File: src/rtl/seq_loop_mon_pkg.sv
// Shared types and helpers for the HLS sequential-loop monitor.
package seq_loop_mon_pkg;

  typedef enum logic [1:0] {
    IDLE = 2'd0,
    LOOP = 2'd1,
    HALT = 2'd2
  } mon_state_e;

  localparam int unsigned STALL_LIMIT_DEFAULT = 1000000;
  localparam int unsigned SAT_MAX_W           = 64;

  // Increment that sticks at the all-ones value of a w-bit counter (w <= SAT_MAX_W).
  function automatic logic [SAT_MAX_W-1:0] sat_inc(input logic [SAT_MAX_W-1:0] v,
                                                   input int unsigned          w);
    logic [SAT_MAX_W-1:0] max_v;
    max_v = (w >= SAT_MAX_W) ? '1 : ((SAT_MAX_W'(1) << w) - SAT_MAX_W'(1));
    return (v >= max_v) ? v : v + SAT_MAX_W'(1);
  endfunction

endpackage

File: src/rtl/seq_state_set_match.sv
// Membership test of a query state against a masked, packed set of FSM states.
module seq_state_set_match
  import seq_loop_mon_pkg::*;
#(
  parameter int unsigned N         = 4,
  parameter int unsigned FSM_WIDTH = 2
) (
  input  logic [N-1:0]           valid_i,
  input  logic [N*FSM_WIDTH-1:0] states_i,
  input  logic [FSM_WIDTH-1:0]   query_i,
  output logic                   hit_c
);

  always_comb begin
    hit_c = 1'b0;
    for (int unsigned i = 0; i < N; i++) begin
      if (valid_i[i] && (states_i[i*FSM_WIDTH +: FSM_WIDTH] == query_i)) hit_c = 1'b1;
    end
  end

endmodule

File: src/rtl/seq_loop_monitor.sv
// Cycle-level entry/iteration/exit monitor for one HLS sequential loop.
// Optional min/max iteration tracking is enabled by defining SEQ_LOOP_MON_MINMAX_EN.
module seq_loop_monitor
  import seq_loop_mon_pkg::*;
#(
  parameter int unsigned FSM_WIDTH   = 2,
  parameter int unsigned N_PRE       = 4,
  parameter int unsigned N_QUIT      = 16,
  parameter int unsigned N_ITER_END  = 4,
  parameter int unsigned CNT_WIDTH   = 32,
  parameter int unsigned STALL_LIMIT = STALL_LIMIT_DEFAULT
) (
  input  logic                            clock,
  input  logic                            reset,
  input  logic [FSM_WIDTH-1:0]            cur_state,
  input  logic [N_PRE-1:0]                pre_valid,
  input  logic [N_PRE*FSM_WIDTH-1:0]      pre_states,
  input  logic [N_QUIT-1:0]               quit_valid,
  input  logic [N_QUIT*FSM_WIDTH-1:0]     quit_states,
  input  logic [N_ITER_END-1:0]           iter_end_valid,
  input  logic [N_ITER_END*FSM_WIDTH-1:0] iter_end_states,
  input  logic [FSM_WIDTH-1:0]            iter_start_state,
  input  logic [FSM_WIDTH-1:0]            loop_quit_state,
  input  logic                            one_state_loop,
  input  logic                            one_state_block,
  input  logic                            finish,
  output logic                            in_loop,
  output logic                            iter_pulse,
  output logic                            exit_pulse,
  output logic [CNT_WIDTH-1:0]            iter_count,
  output logic [CNT_WIDTH-1:0]            invoc_count,
  output logic                            stall_err,
`ifdef SEQ_LOOP_MON_MINMAX_EN
  output logic [CNT_WIDTH-1:0]            min_iters,
  output logic [CNT_WIDTH-1:0]            max_iters,
`endif
  output logic                            protocol_err
);

  logic [FSM_WIDTH-1:0] prev_state_q;
  mon_state_e           state_q, state_d;
  logic                 in_loop_q, in_loop_d;
  logic                 iter_pulse_q, iter_pulse_d;
  logic                 exit_pulse_q, exit_pulse_d;
  logic [CNT_WIDTH-1:0] iter_count_q, iter_count_d;
  logic [CNT_WIDTH-1:0] invoc_count_q, invoc_count_d;
  logic [CNT_WIDTH-1:0] stall_cnt_q, stall_cnt_d;
  logic                 stall_err_q, stall_err_d;
  logic                 protocol_err_q, protocol_err_d;
`ifdef SEQ_LOOP_MON_MINMAX_EN
  logic [CNT_WIDTH-1:0] min_iters_q, min_iters_d;
  logic [CNT_WIDTH-1:0] max_iters_q, max_iters_d;
`endif

  logic                 pre_hit_c, quit_hit_c, iter_end_hit_c;
  logic                 entry_c, iter_c, exit_c;
  logic [CNT_WIDTH-1:0] iter_inc_c, invoc_inc_c, stall_inc_c;

  seq_state_set_match #(.N(N_PRE), .FSM_WIDTH(FSM_WIDTH)) u_pre_match (
    .valid_i(pre_valid), .states_i(pre_states), .query_i(prev_state_q), .hit_c(pre_hit_c)
  );

  seq_state_set_match #(.N(N_QUIT), .FSM_WIDTH(FSM_WIDTH)) u_quit_match (
    .valid_i(quit_valid), .states_i(quit_states), .query_i(prev_state_q), .hit_c(quit_hit_c)
  );

  seq_state_set_match #(.N(N_ITER_END), .FSM_WIDTH(FSM_WIDTH)) u_iter_end_match (
    .valid_i(iter_end_valid), .states_i(iter_end_states), .query_i(prev_state_q),
    .hit_c(iter_end_hit_c)
  );

  // Transition events seen on the (prev_state, cur_state) pair.
  assign entry_c = pre_hit_c && (cur_state == iter_start_state);
  assign iter_c  = (cur_state == iter_start_state) &&
                   (one_state_loop ? (prev_state_q == iter_start_state) : iter_end_hit_c);
  assign exit_c  = quit_hit_c && (cur_state == loop_quit_state);

  assign iter_inc_c  = CNT_WIDTH'(sat_inc(SAT_MAX_W'(iter_count_q), CNT_WIDTH));
  assign invoc_inc_c = CNT_WIDTH'(sat_inc(SAT_MAX_W'(invoc_count_q), CNT_WIDTH));
  assign stall_inc_c = CNT_WIDTH'(sat_inc(SAT_MAX_W'(stall_cnt_q), CNT_WIDTH));

  always_comb begin
    state_d        = state_q;
    iter_pulse_d   = 1'b0;
    exit_pulse_d   = 1'b0;
    iter_count_d   = iter_count_q;
    invoc_count_d  = invoc_count_q;
    stall_cnt_d    = stall_cnt_q;
    stall_err_d    = stall_err_q;
    protocol_err_d = protocol_err_q;
`ifdef SEQ_LOOP_MON_MINMAX_EN
    min_iters_d    = min_iters_q;
    max_iters_d    = max_iters_q;
`endif
    if (finish) begin
      state_d = HALT;
      if (state_q == LOOP) protocol_err_d = 1'b1;
    end else begin
      case (state_q)
        IDLE: begin
          if (entry_c) begin
            state_d      = LOOP;
            iter_count_d = '0;
            stall_cnt_d  = '0;
          end
        end
        LOOP: begin
          stall_cnt_d = stall_inc_c;
          if (entry_c) protocol_err_d = 1'b1;
          // Exit takes priority; the last body pass is counted exactly once.
          if (exit_c) begin
            state_d       = IDLE;
            exit_pulse_d  = 1'b1;
            invoc_count_d = invoc_inc_c;
            if (!one_state_block) begin
              iter_count_d = iter_inc_c;
`ifdef SEQ_LOOP_MON_MINMAX_EN
              if (iter_inc_c < min_iters_q) min_iters_d = iter_inc_c;
              if (iter_inc_c > max_iters_q) max_iters_d = iter_inc_c;
`endif
            end
          end else if (iter_c) begin
            iter_pulse_d = 1'b1;
            stall_cnt_d  = '0;
            if (!one_state_block) iter_count_d = iter_inc_c;
          end
          if (stall_cnt_d == CNT_WIDTH'(STALL_LIMIT)) stall_err_d = 1'b1;
        end
        default: state_d = state_q;
      endcase
    end
    in_loop_d = (state_d == LOOP);
  end

  always_ff @(posedge clock) begin
    if (reset) begin
      prev_state_q   <= '0;
      state_q        <= IDLE;
      in_loop_q      <= 1'b0;
      iter_pulse_q   <= 1'b0;
      exit_pulse_q   <= 1'b0;
      iter_count_q   <= '0;
      invoc_count_q  <= '0;
      stall_cnt_q    <= '0;
      stall_err_q    <= 1'b0;
      protocol_err_q <= 1'b0;
`ifdef SEQ_LOOP_MON_MINMAX_EN
      min_iters_q    <= '1;
      max_iters_q    <= '0;
`endif
    end else begin
      prev_state_q   <= cur_state;
      state_q        <= state_d;
      in_loop_q      <= in_loop_d;
      iter_pulse_q   <= iter_pulse_d;
      exit_pulse_q   <= exit_pulse_d;
      iter_count_q   <= iter_count_d;
      invoc_count_q  <= invoc_count_d;
      stall_cnt_q    <= stall_cnt_d;
      stall_err_q    <= stall_err_d;
      protocol_err_q <= protocol_err_d;
`ifdef SEQ_LOOP_MON_MINMAX_EN
      min_iters_q    <= min_iters_d;
      max_iters_q    <= max_iters_d;
`endif
    end
  end

  assign in_loop      = in_loop_q;
  assign iter_pulse   = iter_pulse_q;
  assign exit_pulse   = exit_pulse_q;
  assign iter_count   = iter_count_q;
  assign invoc_count  = invoc_count_q;
  assign stall_err    = stall_err_q;
  assign protocol_err = protocol_err_q;
`ifdef SEQ_LOOP_MON_MINMAX_EN
  assign min_iters    = min_iters_q;
  assign max_iters    = max_iters_q;
`endif

endmodule

File: config.mk
export PLATFORM = asap7
export DESIGN_NAME = seq_loop_monitor
export DESIGN_NICKNAME = d
export VERILOG_FILES = /design/src/rtl/seq_loop_mon_pkg.sv /design/src/rtl/seq_state_set_match.sv /design/src/rtl/seq_loop_monitor.sv
export SDC_FILE = /design/constraint.sdc
export NUM_CORES = 1
export LEC_CHECK = 0
export ABC_AREA = 0
export CAP_MARGIN = 10
export CORE_ASPECT_RATIO = 1.5
export CORE_MARGIN = 1
export CORE_UTILIZATION = 50
export CORNER = TC
export DETAILED_ROUTE_END_ITERATION = 10
export DONT_BUFFER_PORTS = 1
export PLACE_DENSITY = 0.68
export SYNTH_ARGS = -nofsm -noshare
export SYNTH_HDL_FRONTEND = slang
export SYNTH_HIERARCHICAL = 1
export SYNTH_MINIMUM_KEEP_SIZE = 0
export SYNTH_SLANG_ARGS = --single-unit
File: constraint.sdc
# times in ps, capacitances in fF
create_clock -name clock -period 660 [get_ports clock]
set_input_delay 33 -clock clock [delete_from_list [all_inputs] [get_ports clock]]
set_output_delay 33 -clock clock [all_outputs]
set_load 10 [all_outputs]
# After elaboration in Yosys (flattened, before gate mapping)
# Index checks and enable logic that the tools add are counted.
# totals
register_bits,105
in_bits,83
output_inout_bits,69
# op_classes
addsub,3
magnitude_cmp,3
n_eq_ne,32
n_mux,47
bitwise_logic,3
reduce_logical,37
# ops
cell,n
two-way mux 32 bit,10
one-hot mux 32 bit (2 select lines),2
adder 32 x 1 -> 32 bit (second input constant),3
>= comparator 32 bit (second input constant),3
== test 2 bit,27
== test 32 x 20 -> 1 bit (second input constant),1
two-way mux 1 bit,31
logical AND 1 bit,27
AND reduction 4 bit,2
two-way mux 2 bit,3
AND reduction 3 bit,2
== test 2 x 1 -> 1 bit (second input constant),2
one-hot mux 2 bit (2 select lines),1
nonzero test 2 bit,2
OR reduction 4 bit,1
inequality test 3 bit (second input constant),1
NOT 1 bit,3
OR reduction 3 bit,1
logical NOT 2 bit,1
inequality test 2 bit (second input constant),1
AND reduction 2 bit,1

# Longest topological paths before layout
# Gate-level depths: netlist of run 1.
# logic_depth
word_depth,24
depth_mapped,16
ltp_nobuf,14

# Cells and area by module
# The synthesis of run 1 kept the hierarchy.
# modules_own_cells
mod,n_inst,cells_per_inst,area_per_inst_um2
seq_loop_monitor,1,715,87.422
seq_state_set_match (u_quit_match),1,55,7.946
seq_state_set_match (u_iter_end_match ...),2,13,1.779

# Worst setup path after synthesis of run 1
# Ideal clock, no wire load.
# synth_timing
path_kind,flip-flop to flip-flop
startpoint,reg prev_state_q[0]
endpoint,"reg stall_err_q, in the netlist stall_err"
arrival_time_ps,533.9
path_slack_ps,106.0
path_stages_with_launch,16
synth_period_minus_slack_ps,554.0
path_cell_list,DFFHQNx1 > INVx1 > BUFx6f > BUFx12f > XNOR2x2 > AND3x1 > OR4x1 > OR5x1 > INVx1 > OR3x1 > OA211x2 > BUFx2 > OR3x1 > AND5x2 > AND5x1 > AO22x2
# synth_between
elab_chain_len,24
# synth_rtl
item,line,text
"start, declared",seq_loop_monitor.sv:40,logic [FSM_WIDTH-1:0] prev_state_q;
"start signal, assigned",seq_loop_monitor.sv:152,prev_state_q <= cur_state;
== test 2 bit,seq_state_set_match.sv:17,if (valid_i[i] && (states_i[i*FSM_WIDTH +: FSM_WIDTH] == query_i)) hit_c = 1'b1;
logical AND 1 bit,seq_state_set_match.sv:17,
two-way mux 1 bit (15 in a row),seq_state_set_match.sv:17,
two-way mux 1 bit (*),seq_state_set_match.sv:17,
via quit_hit_c,seq_loop_monitor.sv:55,"logic pre_hit_c, quit_hit_c, iter_end_hit_c;"
logical AND 1 bit (*),seq_loop_monitor.sv:76,assign exit_c = quit_hit_c && (cur_state == loop_quit_state);
two-way mux 32 bit (*),seq_loop_monitor.sv:111,if (exit_c) begin
two-way mux 32 bit (*),seq_loop_monitor.sv:99,case (state_q)
two-way mux 32 bit (*),seq_loop_monitor.sv:95,if (finish) begin
== test 32 x 20 -> 1 bit (*),seq_loop_monitor.sv:127,if (stall_cnt_d == CNT_WIDTH'(STALL_LIMIT)) stall_err_d = 1'b1;
AND reduction 3 bit (no source line) (*),-,
"end signal, assigned",seq_loop_monitor.sv:160,stall_err_q <= stall_err_d;
"end, declared",seq_loop_monitor.sv:48,"logic stall_err_q, stall_err_d;"
# Mark *: on every way through the listed nets, which the timed path passes. The rest lies on a longest branch. The select of a mux whose other input is x is not followed.
# A chain may end at the register's enable or synchronous reset.

# Worst setup path after layout of run 1
# Same ends and word-level chain as after synthesis.

==> results of run 1 <==
cell usage after synthesis (2+ instances only):
| cell type | count | area, µm² |
|---|---|---|
| AOI21x1 | 12 | 1.400 |
| AND2x2 | 29 | 2.537 |
| AND5x2 | 2 | 0.5832 |
| NOR2x1 | 27 | 2.362 |
| OR4x2 | 2 | 0.2333 |
| OAI22x1 | 12 | 1.750 |
| XOR2x2 | 4 | 0.6415 |
| BUFx12f | 2 | 0.5249 |
| AO221x1 | 3 | 0.4374 |
| DFFHQNx1 | 105 | 30.62 |
| NAND2x1 | 32 | 2.799 |
| OA211x2 | 11 | 1.283 |
| NAND3x1 | 2 | 0.3208 |
| BUFx6f | 7 | 1.021 |
| AO31x2 | 2 | 0.4666 |
| XNOR2x2 | 50 | 8.019 |
| AND5x1 | 5 | 0.5832 |
| OR2x2 | 26 | 2.274 |
| XNOR2x1 | 16 | 2.799 |
| BUFx2 | 26 | 1.895 |
| OR4x1 | 38 | 3.878 |
| BUFx3 | 5 | 0.4374 |
| AO32x1 | 20 | 2.333 |
| NOR3x1 | 7 | 1.123 |
| OA21x2 | 28 | 2.858 |
| AOI211x1 | 2 | 0.3499 |
| INVx1 | 107 | 4.680 |
| AND4x1 | 8 | 0.8165 |
| OR3x1 | 50 | 4.374 |
| AND3x1 | 49 | 4.287 |
| OAI21x1 | 29 | 3.383 |
| AO21x1 | 51 | 4.461 |
| OR5x1 | 20 | 2.333 |
registers in the layout, summed over array words and instances, names as in the netlist, 2 cells and up:
name,flops
invoc_count,32
iter_count,32
stall_cnt_q,32
prev_state_q,2
state_q,2
area by class of cell:
type / instances / share of cell area (%)
clock inverters: 3 / 0.7270
inverters: 107 / 4.590
repair buffers: 16 / 1.226
multi-input cells: 543 / 58.30
flip-flops and latches: 105 / 29.94
clock buffers: 13 / 1.625
well taps: 126 / 3.592
per-layer routing:
metal / vias to the layer above / wire (µm)
M2: 3871 / 701
M4: 114 / 204
M7: - / 0
M6: 0 / 0
M3: 501 / 1166
M1: 2726 / -
M5: 2 / 127
logic make-up after synthesis:
group                  after synthesis  synth area share (%)
AND/OR/NAND/NOR                    298                 28.93
AO/OA/AOI/OAI                      175                 19.76
buffers and inverters              148                 8.769
flip-flops                         105                 30.95
XOR/XNOR                            70                 11.58
power by group:
part | switching [µW] | internal (µW) | total, µW
clock network | 67.8 | 50.0 | 118
logic | 21.4 | 25.1 | 46.5
registers | 3.68 | 189 | 193
critical path: stages (launching register included):
cell      delay, ps
DFFHQNx1         60
INVx1            49
BUFx3            49
XNOR2x2          42
AND3x1           16
OR4x1            34
OR5x1            47
INVx1            16
OR3x1            33
OA211x2          49
AO21x1           23
AO21x1           22
AND5x2           41
AND5x1           42
AO22x2           22
per-stage QoR:
stage | util (%) | instance area (µm²) | hold slack (ps) | total power, µW | instances
final | 52.52 | 102.3 | 6.313 | 357.4 | 913
after detailed placement | 50.91 | 99.14 | 35.94 | 245.8 | 887
after floorplan | - | 98.93 | 40.04 | 246.4 | 796
after global routing | 52.52 | 102.3 | 3.794 | 365.5 | 913
after CTS | 52.49 | 102.2 | 0.5759 | 357.7 | 912
after global placement | 50.91 | 99.14 | 36.32 | 245.0 | 887
worst min-delay path by stage:
stage,to,startpoint,slack [ps],depth (start not counted)
after floorplan,prev_state_q[0],cur_state[0],40,1
after global placement,stall_cnt_q[1],reset,36,1
after detailed placement,stall_cnt_q[1],reset,36,1
after CTS,stall_cnt_q[27],reset,0.6,2
after global routing,stall_cnt_q[1],finish,4,3
final,stall_cnt_q[1],finish,6,3
timing repair:
| item | in CTS | in global routing |
|---|---|---|
| setup endpoints to repair | 0 | 0 |
| hold endpoints to repair | 26 | 11 |
| hold buffers | 9 | 1 |
| setup buffers | 0 | 0 |
==> results_dict.tcl, run 1 <==
set metrics [dict create \
    status "finished clean" \
    vias_per_cell 7.901 \
    insertion_delay_ps 69 \
    slew_headroom_pct 28.19 \
    wl_per_cell_um 2.409 \
    synthDistinctLibCells 40 \
    cts-root-buf "BUFx4" \
    cts_tree "done" \
    p_per_area_mw_per_mm2 3494 \
    fp.dieW_um 13.48 \
    rr_worst_depth 14 \
    finalCritPeriodShare_pct 85.27 \
    fmax_ghz 1.777 \
    layout_min_cycle_time_ps 562.8 \
    nFillCells 1000 \
    grt_setup_unrepaired "false" \
    grt_pass1_vias 6834 \
    grt.m2_usage_pct 18.22 \
    dieArea_um2 259.2 \
    dominantRegCellSynth "DFFHQNx1" \
    grt_overflow 0 \
    yosysWarnings 35 \
    synth_cells 796 \
    path_max_fanout 11 \
    rrSetupSlack_ps 97 \
    grt_util_m3_pct 22.44 \
    port_buffers 0 \
    final_common_cell "INVx1" \
    multiInputGateArea_um2 59.63 \
    ctsLongestPathBuffers 2 \
    cp-end-kind "flop" \
    synth_async_sr_flop_share_pct 0 \
    syn-cell-area_um2 98.93 \
    grt_use_m4_pct 3.911 \
    setup_viol 0 \
    path_clk_slew_ps 32 \
    final_hold_viol_count 0 \
    worstSetupStartpoint "prev_state_q[0]" \
    drt_first_iter_violations 204 \
    wl_mm 2.199 \
    maxCapViolations 0 \
    crit_path_end "stall_err" \
    grt_max_degree 65 \
    busiest_layer "M3" \
    tightest_slew_ps 229.8 \
    cp_data_arrival_time_ps 619 \
    die_h_um 19.23 \
    row_count 63 \
    seqCellArea_um2 30.62 \
    syn_nets 879 \
    nNetsFinal 865 \
    worstHoldPathType "input pin to flop" \
    p_leak_uw 0.08830 \
    r2r_start "prev_state_q[0]" \
    fin_ws_ps 97.22 \
    ant_nets 0 \
    critical_path_class "flop to flop" \
    dr_total_vias 7214 \
    antenna-diode-count 0 \
    report.final.slew_viol_count 0 \
    dp_hpwl_mm 1.649 \
    ir_drop_uv 1477 \
    start_util_pct 50.80 \
    htree_levels 3 \
    syn2layout_area_growth_pct 3.390 \
    finalSetupTns_ps 0 \
    io_pins 152 \
    rr_endpoint "stall_err" \
    dp_slack_ps 100.6 \
    grt_pass1_wl_mm 3.351 \
    track_usage_pct 10.02 \
    drt-pass1-iter-count 3 \
    mostFrequentLayoutCells "106 x INVx1, 105 x DFFHQNx1, 51 x AO21x1" \
    synth-seq-area-share_pct 30.95 \
    syn_avg_cell_area_um2 0.1243 \
    cts_buffers 9 \
    placeableCoreArea_um2 194.7 \
    drcViolationCount 0 \
    drive_gt1_share_pct 24.27 \
    startpoint_type "flop" \
    gp_congestion 0.5815 \
    ys_ff_latch 105 \
    required_ps 716 \
    cts_sinks 105 \
    clock_skew_ps 5.938 \
    cts_resized 0 \
]
Note: power is estimated with default switching activity, not from simulation.
==> run 2: changes to the inputs <==
==> constraint.sdc (replaced) <==
# times in ps, capacitances in fF
create_clock -name clock -period 690 [get_ports clock]
set_input_delay 34.5 -clock clock [delete_from_list [all_inputs] [get_ports clock]]
set_output_delay 34.5 -clock clock [all_outputs]
set_load 10 [all_outputs]
==> run 2 against run 1 <==
Against the previous run: count of clock-buffer cells in the layout fell by 3; sequential cell count is the same; critical endpoint unchanged; routed wire length is 2.3% lower; first-iteration DRC count shrank 19%; cell count down 0.44%; largest power group unchanged; sequential power shrank 4%; sequential share of layout area increased by 0.077 points; critical path depth stayed put; maximum frequency shrank 4.6%; global-route usage is 0.17 points lower.
==> results_dict.tcl, run 2 (same netlist as run 1, synthesis figures left out) <==
set metrics [dict create \
    status "finished clean" \
    p_per_area_mw_per_mm2 3336 \
    top_layer "M5" \
    cts_tree "done" \
    path_max_fanout 15 \
    power_switching_uw 91.72 \
    path_buf_inv 3 \
    wl_per_cell_um 2.363 \
    path_cells "INVx1 > BUFx6f > XNOR2x2 > AND3x1 > OR4x1 > OR5x1 > INVx1 > OR3x1 > OA211x2 > AO21x1 > AO21x1 > AND5x2 > AND5x1 > AO22x2" \
    io_pins 152 \
    intPower_uw 248.5 \
    cts_buffers 9 \
    maxCapViolations 0 \
    worstHoldPathType "input pin to flop" \
    slew_headroom_pct 29.83 \
    holdCritStartpoint "finish" \
    htree_levels 3 \
    dieArea_um2 259.2 \
    route.m3.wl_mm 1.158 \
    clockPowerShare_pct 32.7 \
    nNetsFinal 862 \
    critical_path_class "flop to flop" \
    syn2layout_area_growth_pct 3.125 \
    wl_mm 2.148 \
    report.final.slew_viol_count 0 \
    final_hold_viol_count 0 \
    postCtsSetupRepairBufs 0 \
    cts_sinks 105 \
    antenna-diode-count 0 \
    path_clk_slew_ps 32 \
    gp_congestion 0.5807 \
    setup_viol 0 \
    drive_gt1_share_pct 23.88 \
    finalSetupTns_ps 0 \
    hold_buffers 9 \
    numPlacedInstances 885 \
    drt_first_iter_violations 165 \
    dp_hpwl_mm 1.618 \
    fp.dieW_um 13.48 \
    final_common_cell "INVx1" \
    tightest_slew_ps 224.5 \
    combPwrFrac_pct 13.0 \
    mostFrequentLayoutCells "106 x INVx1, 105 x DFFHQNx1, 51 x AO21x1" \
    start_util_pct 50.80 \
    startpoint_type "flop" \
    worstSetupStartpoint "prev_state_q[1]" \
    total_power_uw 340.3 \
    r2r_start "prev_state_q[1]" \
    hold_slack_ps 3.346 \
    cts_resized 0 \
    grt_max_degree 65 \
    path_delay_family "simple AND/OR/NAND/NOR gates" \
    required_ps 747 \
    ctsLongestPathBuffers 2 \
    grt_overflow 0 \
    vias_per_cell 7.860 \
    cpPeakStageDelay_ps 83 \
    fmax_ghz 1.695 \
    cp_data_arrival_time_ps 646 \
    cp-end-kind "flop" \
    track_usage_pct 9.852 \
    dr_total_vias 7145 \
    layout_min_cycle_time_ps 589.9 \
    slowest_stage "INVx1" \
    instances_no_fill 909 \
    drt-pass1-iter-count 4 \
    grt_setup_unrepaired "false" \
    wl_m2_um 683 \
    ir_drop_uv 1341 \
    grt_pass1_wl_mm 3.288 \
    row_count 63 \
    cts-root-buf "BUFx4" \
    port_buffers 0 \
    dr_wl_m4_um 206 \
    finalCritPeriodShare_pct 85.49 \
    placeableCoreArea_um2 194.7 \
    drcViolationCount 0 \
    switching_share_pct 26.95 \
    seqPwrFrac_pct 54.3 \
    ant_nets 0 \
    insertion_delay_ps 71 \
    die_h_um 19.23 \
    p_leak_uw 0.08797 \
    grt_pass1_vias 6746 \
    clock_skew_ps 6.823 \
]
## run 2: power by group through the flow
| stage | Combinational (µW) | Sequential [µW] | Clock (µW) |
|---|---|---|---|
| final | 44.3 | 185 | 111 |
| after global routing | 45.9 | 185 | 117 |
| after CTS | 44.3 | 185 | 111 |
| after detailed placement | 42.2 | 193 | 0 |
| after global placement | 41.6 | 193 | 0 |
| after floorplan | 44.4 | 191 | 0 |
## run 2: routing by layer
metal / up-vias / GRT usage [%]
M4: 108 / 3.368
M1: 2724 / -
M7: - / 0
M3: 457 / 22.67
M6: 0 / 0
M2: 3856 / 18.04
M5: 0 / 3.465
## run 2: worst reg2reg max path, stage delays in order (launching register included)
cell and delay, ps:
DFFHQNx1 60, INVx1 83, BUFx6f 50, XNOR2x2 40, AND3x1 16, OR4x1 34, OR5x1 47, INVx1 16
OR3x1 33, OA211x2 49, AO21x1 24, AO21x1 22, AND5x2 41, AND5x1 41, AO22x2 22
## run 2: final timing paths
kind	cells after the start	slack, ps	to
worst max-delay path	14	100	stall_err
worst min-delay path	3	3	stall_cnt_q[1]
worst max register to register	14	100	stall_err
worst min register to register	1	57	invoc_count[31]
## run 2: final cells by class
cell class / instances / area (µm²)
Inverter: 107 / 4.695
Timing Repair Buffer: 13 / 1.064
Clock buffer: 10 / 1.356
Fill cell: 978 / 92.71
Sequential cell: 105 / 30.62
Multi-Input combinational cell: 543 / 59.63
Clock inverter: 5 / 0.9769
Tap cell: 126 / 3.674
## run 2: per-stage QoR
| stage | setup WS (ps) | utilization (%) | cell area (µm²) |
|---|---|---|---|
| final | 100.1 | 52.39 | 102.0 |
| after global routing | 86.44 | 52.39 | 102.0 |
| after CTS | 101.0 | 52.39 | 102.0 |
| after detailed placement | 103.8 | 50.85 | 99.03 |
| after global placement | 111.3 | 50.85 | 99.03 |
| after floorplan | 136.0 | - | 98.93 |
==> run 3: changes to the inputs <==
--- a/config.mk
+++ b/config.mk
@@ -14,6 +14,8 @@
 export DETAILED_ROUTE_END_ITERATION = 10
 export DONT_BUFFER_PORTS = 1
 export PLACE_DENSITY = 0.68
+export REMOVE_ABC_BUFFERS = 1
+export SETUP_SLACK_MARGIN = 30.0
 export SYNTH_ARGS = -nofsm -noshare
 export SYNTH_HDL_FRONTEND = slang
 export SYNTH_HIERARCHICAL = 1
==> run 3 against run 2 <==
Against the previous run: routed wire length up 0.28%; global-route usage increased by 0.19 points; cell area down 0.30%; critical path depth unchanged; sequential share of layout area rose by 0.090 points; clock power fell by 12%; utilization is 0.16 points lower; critical path type unchanged; largest power group unchanged; highest routed layer unchanged.
==> results_dict.tcl, run 3 (same netlist as run 1, synthesis figures left out) <==
set metrics [dict create \
    status "finished clean" \
    ctsLongestPathBuffers 2 \
    cts_sinks 105 \
    required_ps 746 \
    holdPathStages 2 \
    nNetsFinal 862 \
    clock_skew_ps 6.305 \
    hold_end "stall_cnt_q[27]" \
    final_common_cell "INVx1" \
    dr_total_vias 7113 \
    finalSetupTns_ps 0 \
    gp_congestion 0.5845 \
    cts-root-buf "BUFx4" \
    path_delay_family "simple AND/OR/NAND/NOR gates" \
    drive_gt1_share_pct 23.98 \
    cp-end-kind "flop" \
    p_per_area_mw_per_mm2 3220 \
    wl_mm 2.154 \
    nFillCells 1012 \
    hold_buffers 9 \
    cpPeakStageDelay_ps 90 \
    cts_resized 0 \
    finalCritPeriodShare_pct 87.77 \
    path_clk_slew_ps 33 \
    grt_pass1_vias 6868 \
    placeableCoreArea_um2 194.7 \
    dp_slack_ps 85.48 \
    fin_ws_ps 84.39 \
    p_leak_uw 0.08746 \
    dieArea_um2 259.2 \
    grt_setup_unrepaired "false" \
    worstHoldPathType "input pin to flop" \
    path_cells "INVx1 > BUFx3 > XNOR2x2 > AND2x2 > AO32x1 > OR5x1 > INVx1 > OR3x1 > OA211x2 > AO21x1 > AO21x1 > AND5x2 > AND5x1 > AO22x2" \
    io_pins 152 \
    rr_worst_depth 14 \
    slew_headroom_pct 30.10 \
    rrSetupSlack_ps 84 \
    postCtsSetupRepairBufs 0 \
    fin_util_pct 52.23 \
    path_buf_inv 3 \
    drt-pass1-iter-count 4 \
    htree_levels 3 \
    layout_min_cycle_time_ps 605.6 \
    critical_path_class "flop to flop" \
    ant_nets 0 \
    seqCellArea_um2 30.62 \
    row_count 63 \
    startpoint_type "flop" \
    final_hold_viol_count 0 \
    r2r_start "prev_state_q[1]" \
    track_usage_pct 10.05 \
    holdCritStartpoint "reset" \
    wl_per_cell_um 2.367 \
    slowest_stage "INVx1" \
    rr_endpoint "stall_err" \
    grt_max_degree 65 \
    fmax_ghz 1.651 \
    drt_first_iter_violations 96 \
    numPlacedInstances 885 \
    die_h_um 19.23 \
    maxCapViolations 0 \
    syn2layout_area_growth_pct 2.815 \
    antenna-diode-count 0 \
    dp_hpwl_mm 1.642 \
    start_util_pct 50.80 \
    vias_per_cell 7.816 \
    cts_buffers 9 \
    insertion_delay_ps 71 \
    fp.dieW_um 13.48 \
    cts_tree "done" \
    grt_pass1_wl_mm 3.365 \
    ir_drop_uv 1084 \
    mostFrequentLayoutCells "106 x INVx1, 105 x DFFHQNx1, 51 x AO21x1" \
    path_max_fanout 17 \
    instances_no_fill 910 \
    setup_viol 0 \
    tightest_slew_ps 223.7 \
    port_buffers 0 \
    report.final.slew_viol_count 0 \
    drcViolationCount 0 \
    grt_overflow 0 \
    cp_data_arrival_time_ps 662 \
    multiInputGateArea_um2 59.63 \
]
## run 3: cell types whose count changed in the layout (fill, tap and decap cells not counted)
| cell | change |
|---|---|
| BUFx2 | +1 |
| CKINVDCx5p33 | +1 |
| INVx3 | +1 |
| BUFx24 | -1 |
| INVx5 | -1 |
| CKINVDCx6p67 | -1 |
| INVx6 | +1 |
## run 3: final cells by class
cell class,count,area share (%)
clock buffers,10,0.9748
clock inverters,6,1.018
inverters,107,4.616
multi-input cells,543,58.63
flip-flops and latches,105,30.10
well taps,126,3.612
repair buffers,13,1.046
## run 3: how the worst max path moves through the flow
stage	from	end	slack, ps	cells past startpoint
3_5_place_dp	prev_state_q[1]	stall_err	85	14
6_report	prev_state_q[1]	stall_err	84	14
2_1_floorplan	prev_state_q[0]	iter_count[6]	76	12
4_1_cts	prev_state_q[1]	stall_err	84	14
3_3_place_gp	prev_state_q[1]	stall_err	97	14
5_1_grt	prev_state_q[1]	iter_count[14]	65	14
## run 3: layer usage
metal  wire length (µm)  vias to the layer above  track usage (%)  part of all wire (%)
M4                  175                      139            3.384                   8.1
M7                    0                        -                0                     0
M1                    -                     2725                -                     -
M3                 1133                      420            22.07                    53
M5                  153                        0            4.800                   7.1
M6                    0                        0                0                     0
M2                  692                     3829            18.59                    32
## run 3: stage by stage
| stage | cell area (µm²) | hold slack, ps | total power [µW] |
|---|---|---|---|
| final | 101.7 | 3.963 | 327.5 |
| after global routing | 101.7 | 2.103 | 335.1 |
| after CTS | 101.7 | 2.777 | 327.9 |
| after detailed placement | 99.03 | 32.21 | 235.4 |
| after global placement | 99.03 | 31.88 | 234.6 |
| after floorplan | 94.93 | 29.21 | 230.7 |
## run 3: power breakdown
| group | internal (µW) | switching [µW] |
|---|---|---|
| Combinational | 24.1 | 20.5 |
| Clock | 30.8 | 67.4 |
| Sequential | 181 | 3.52 |
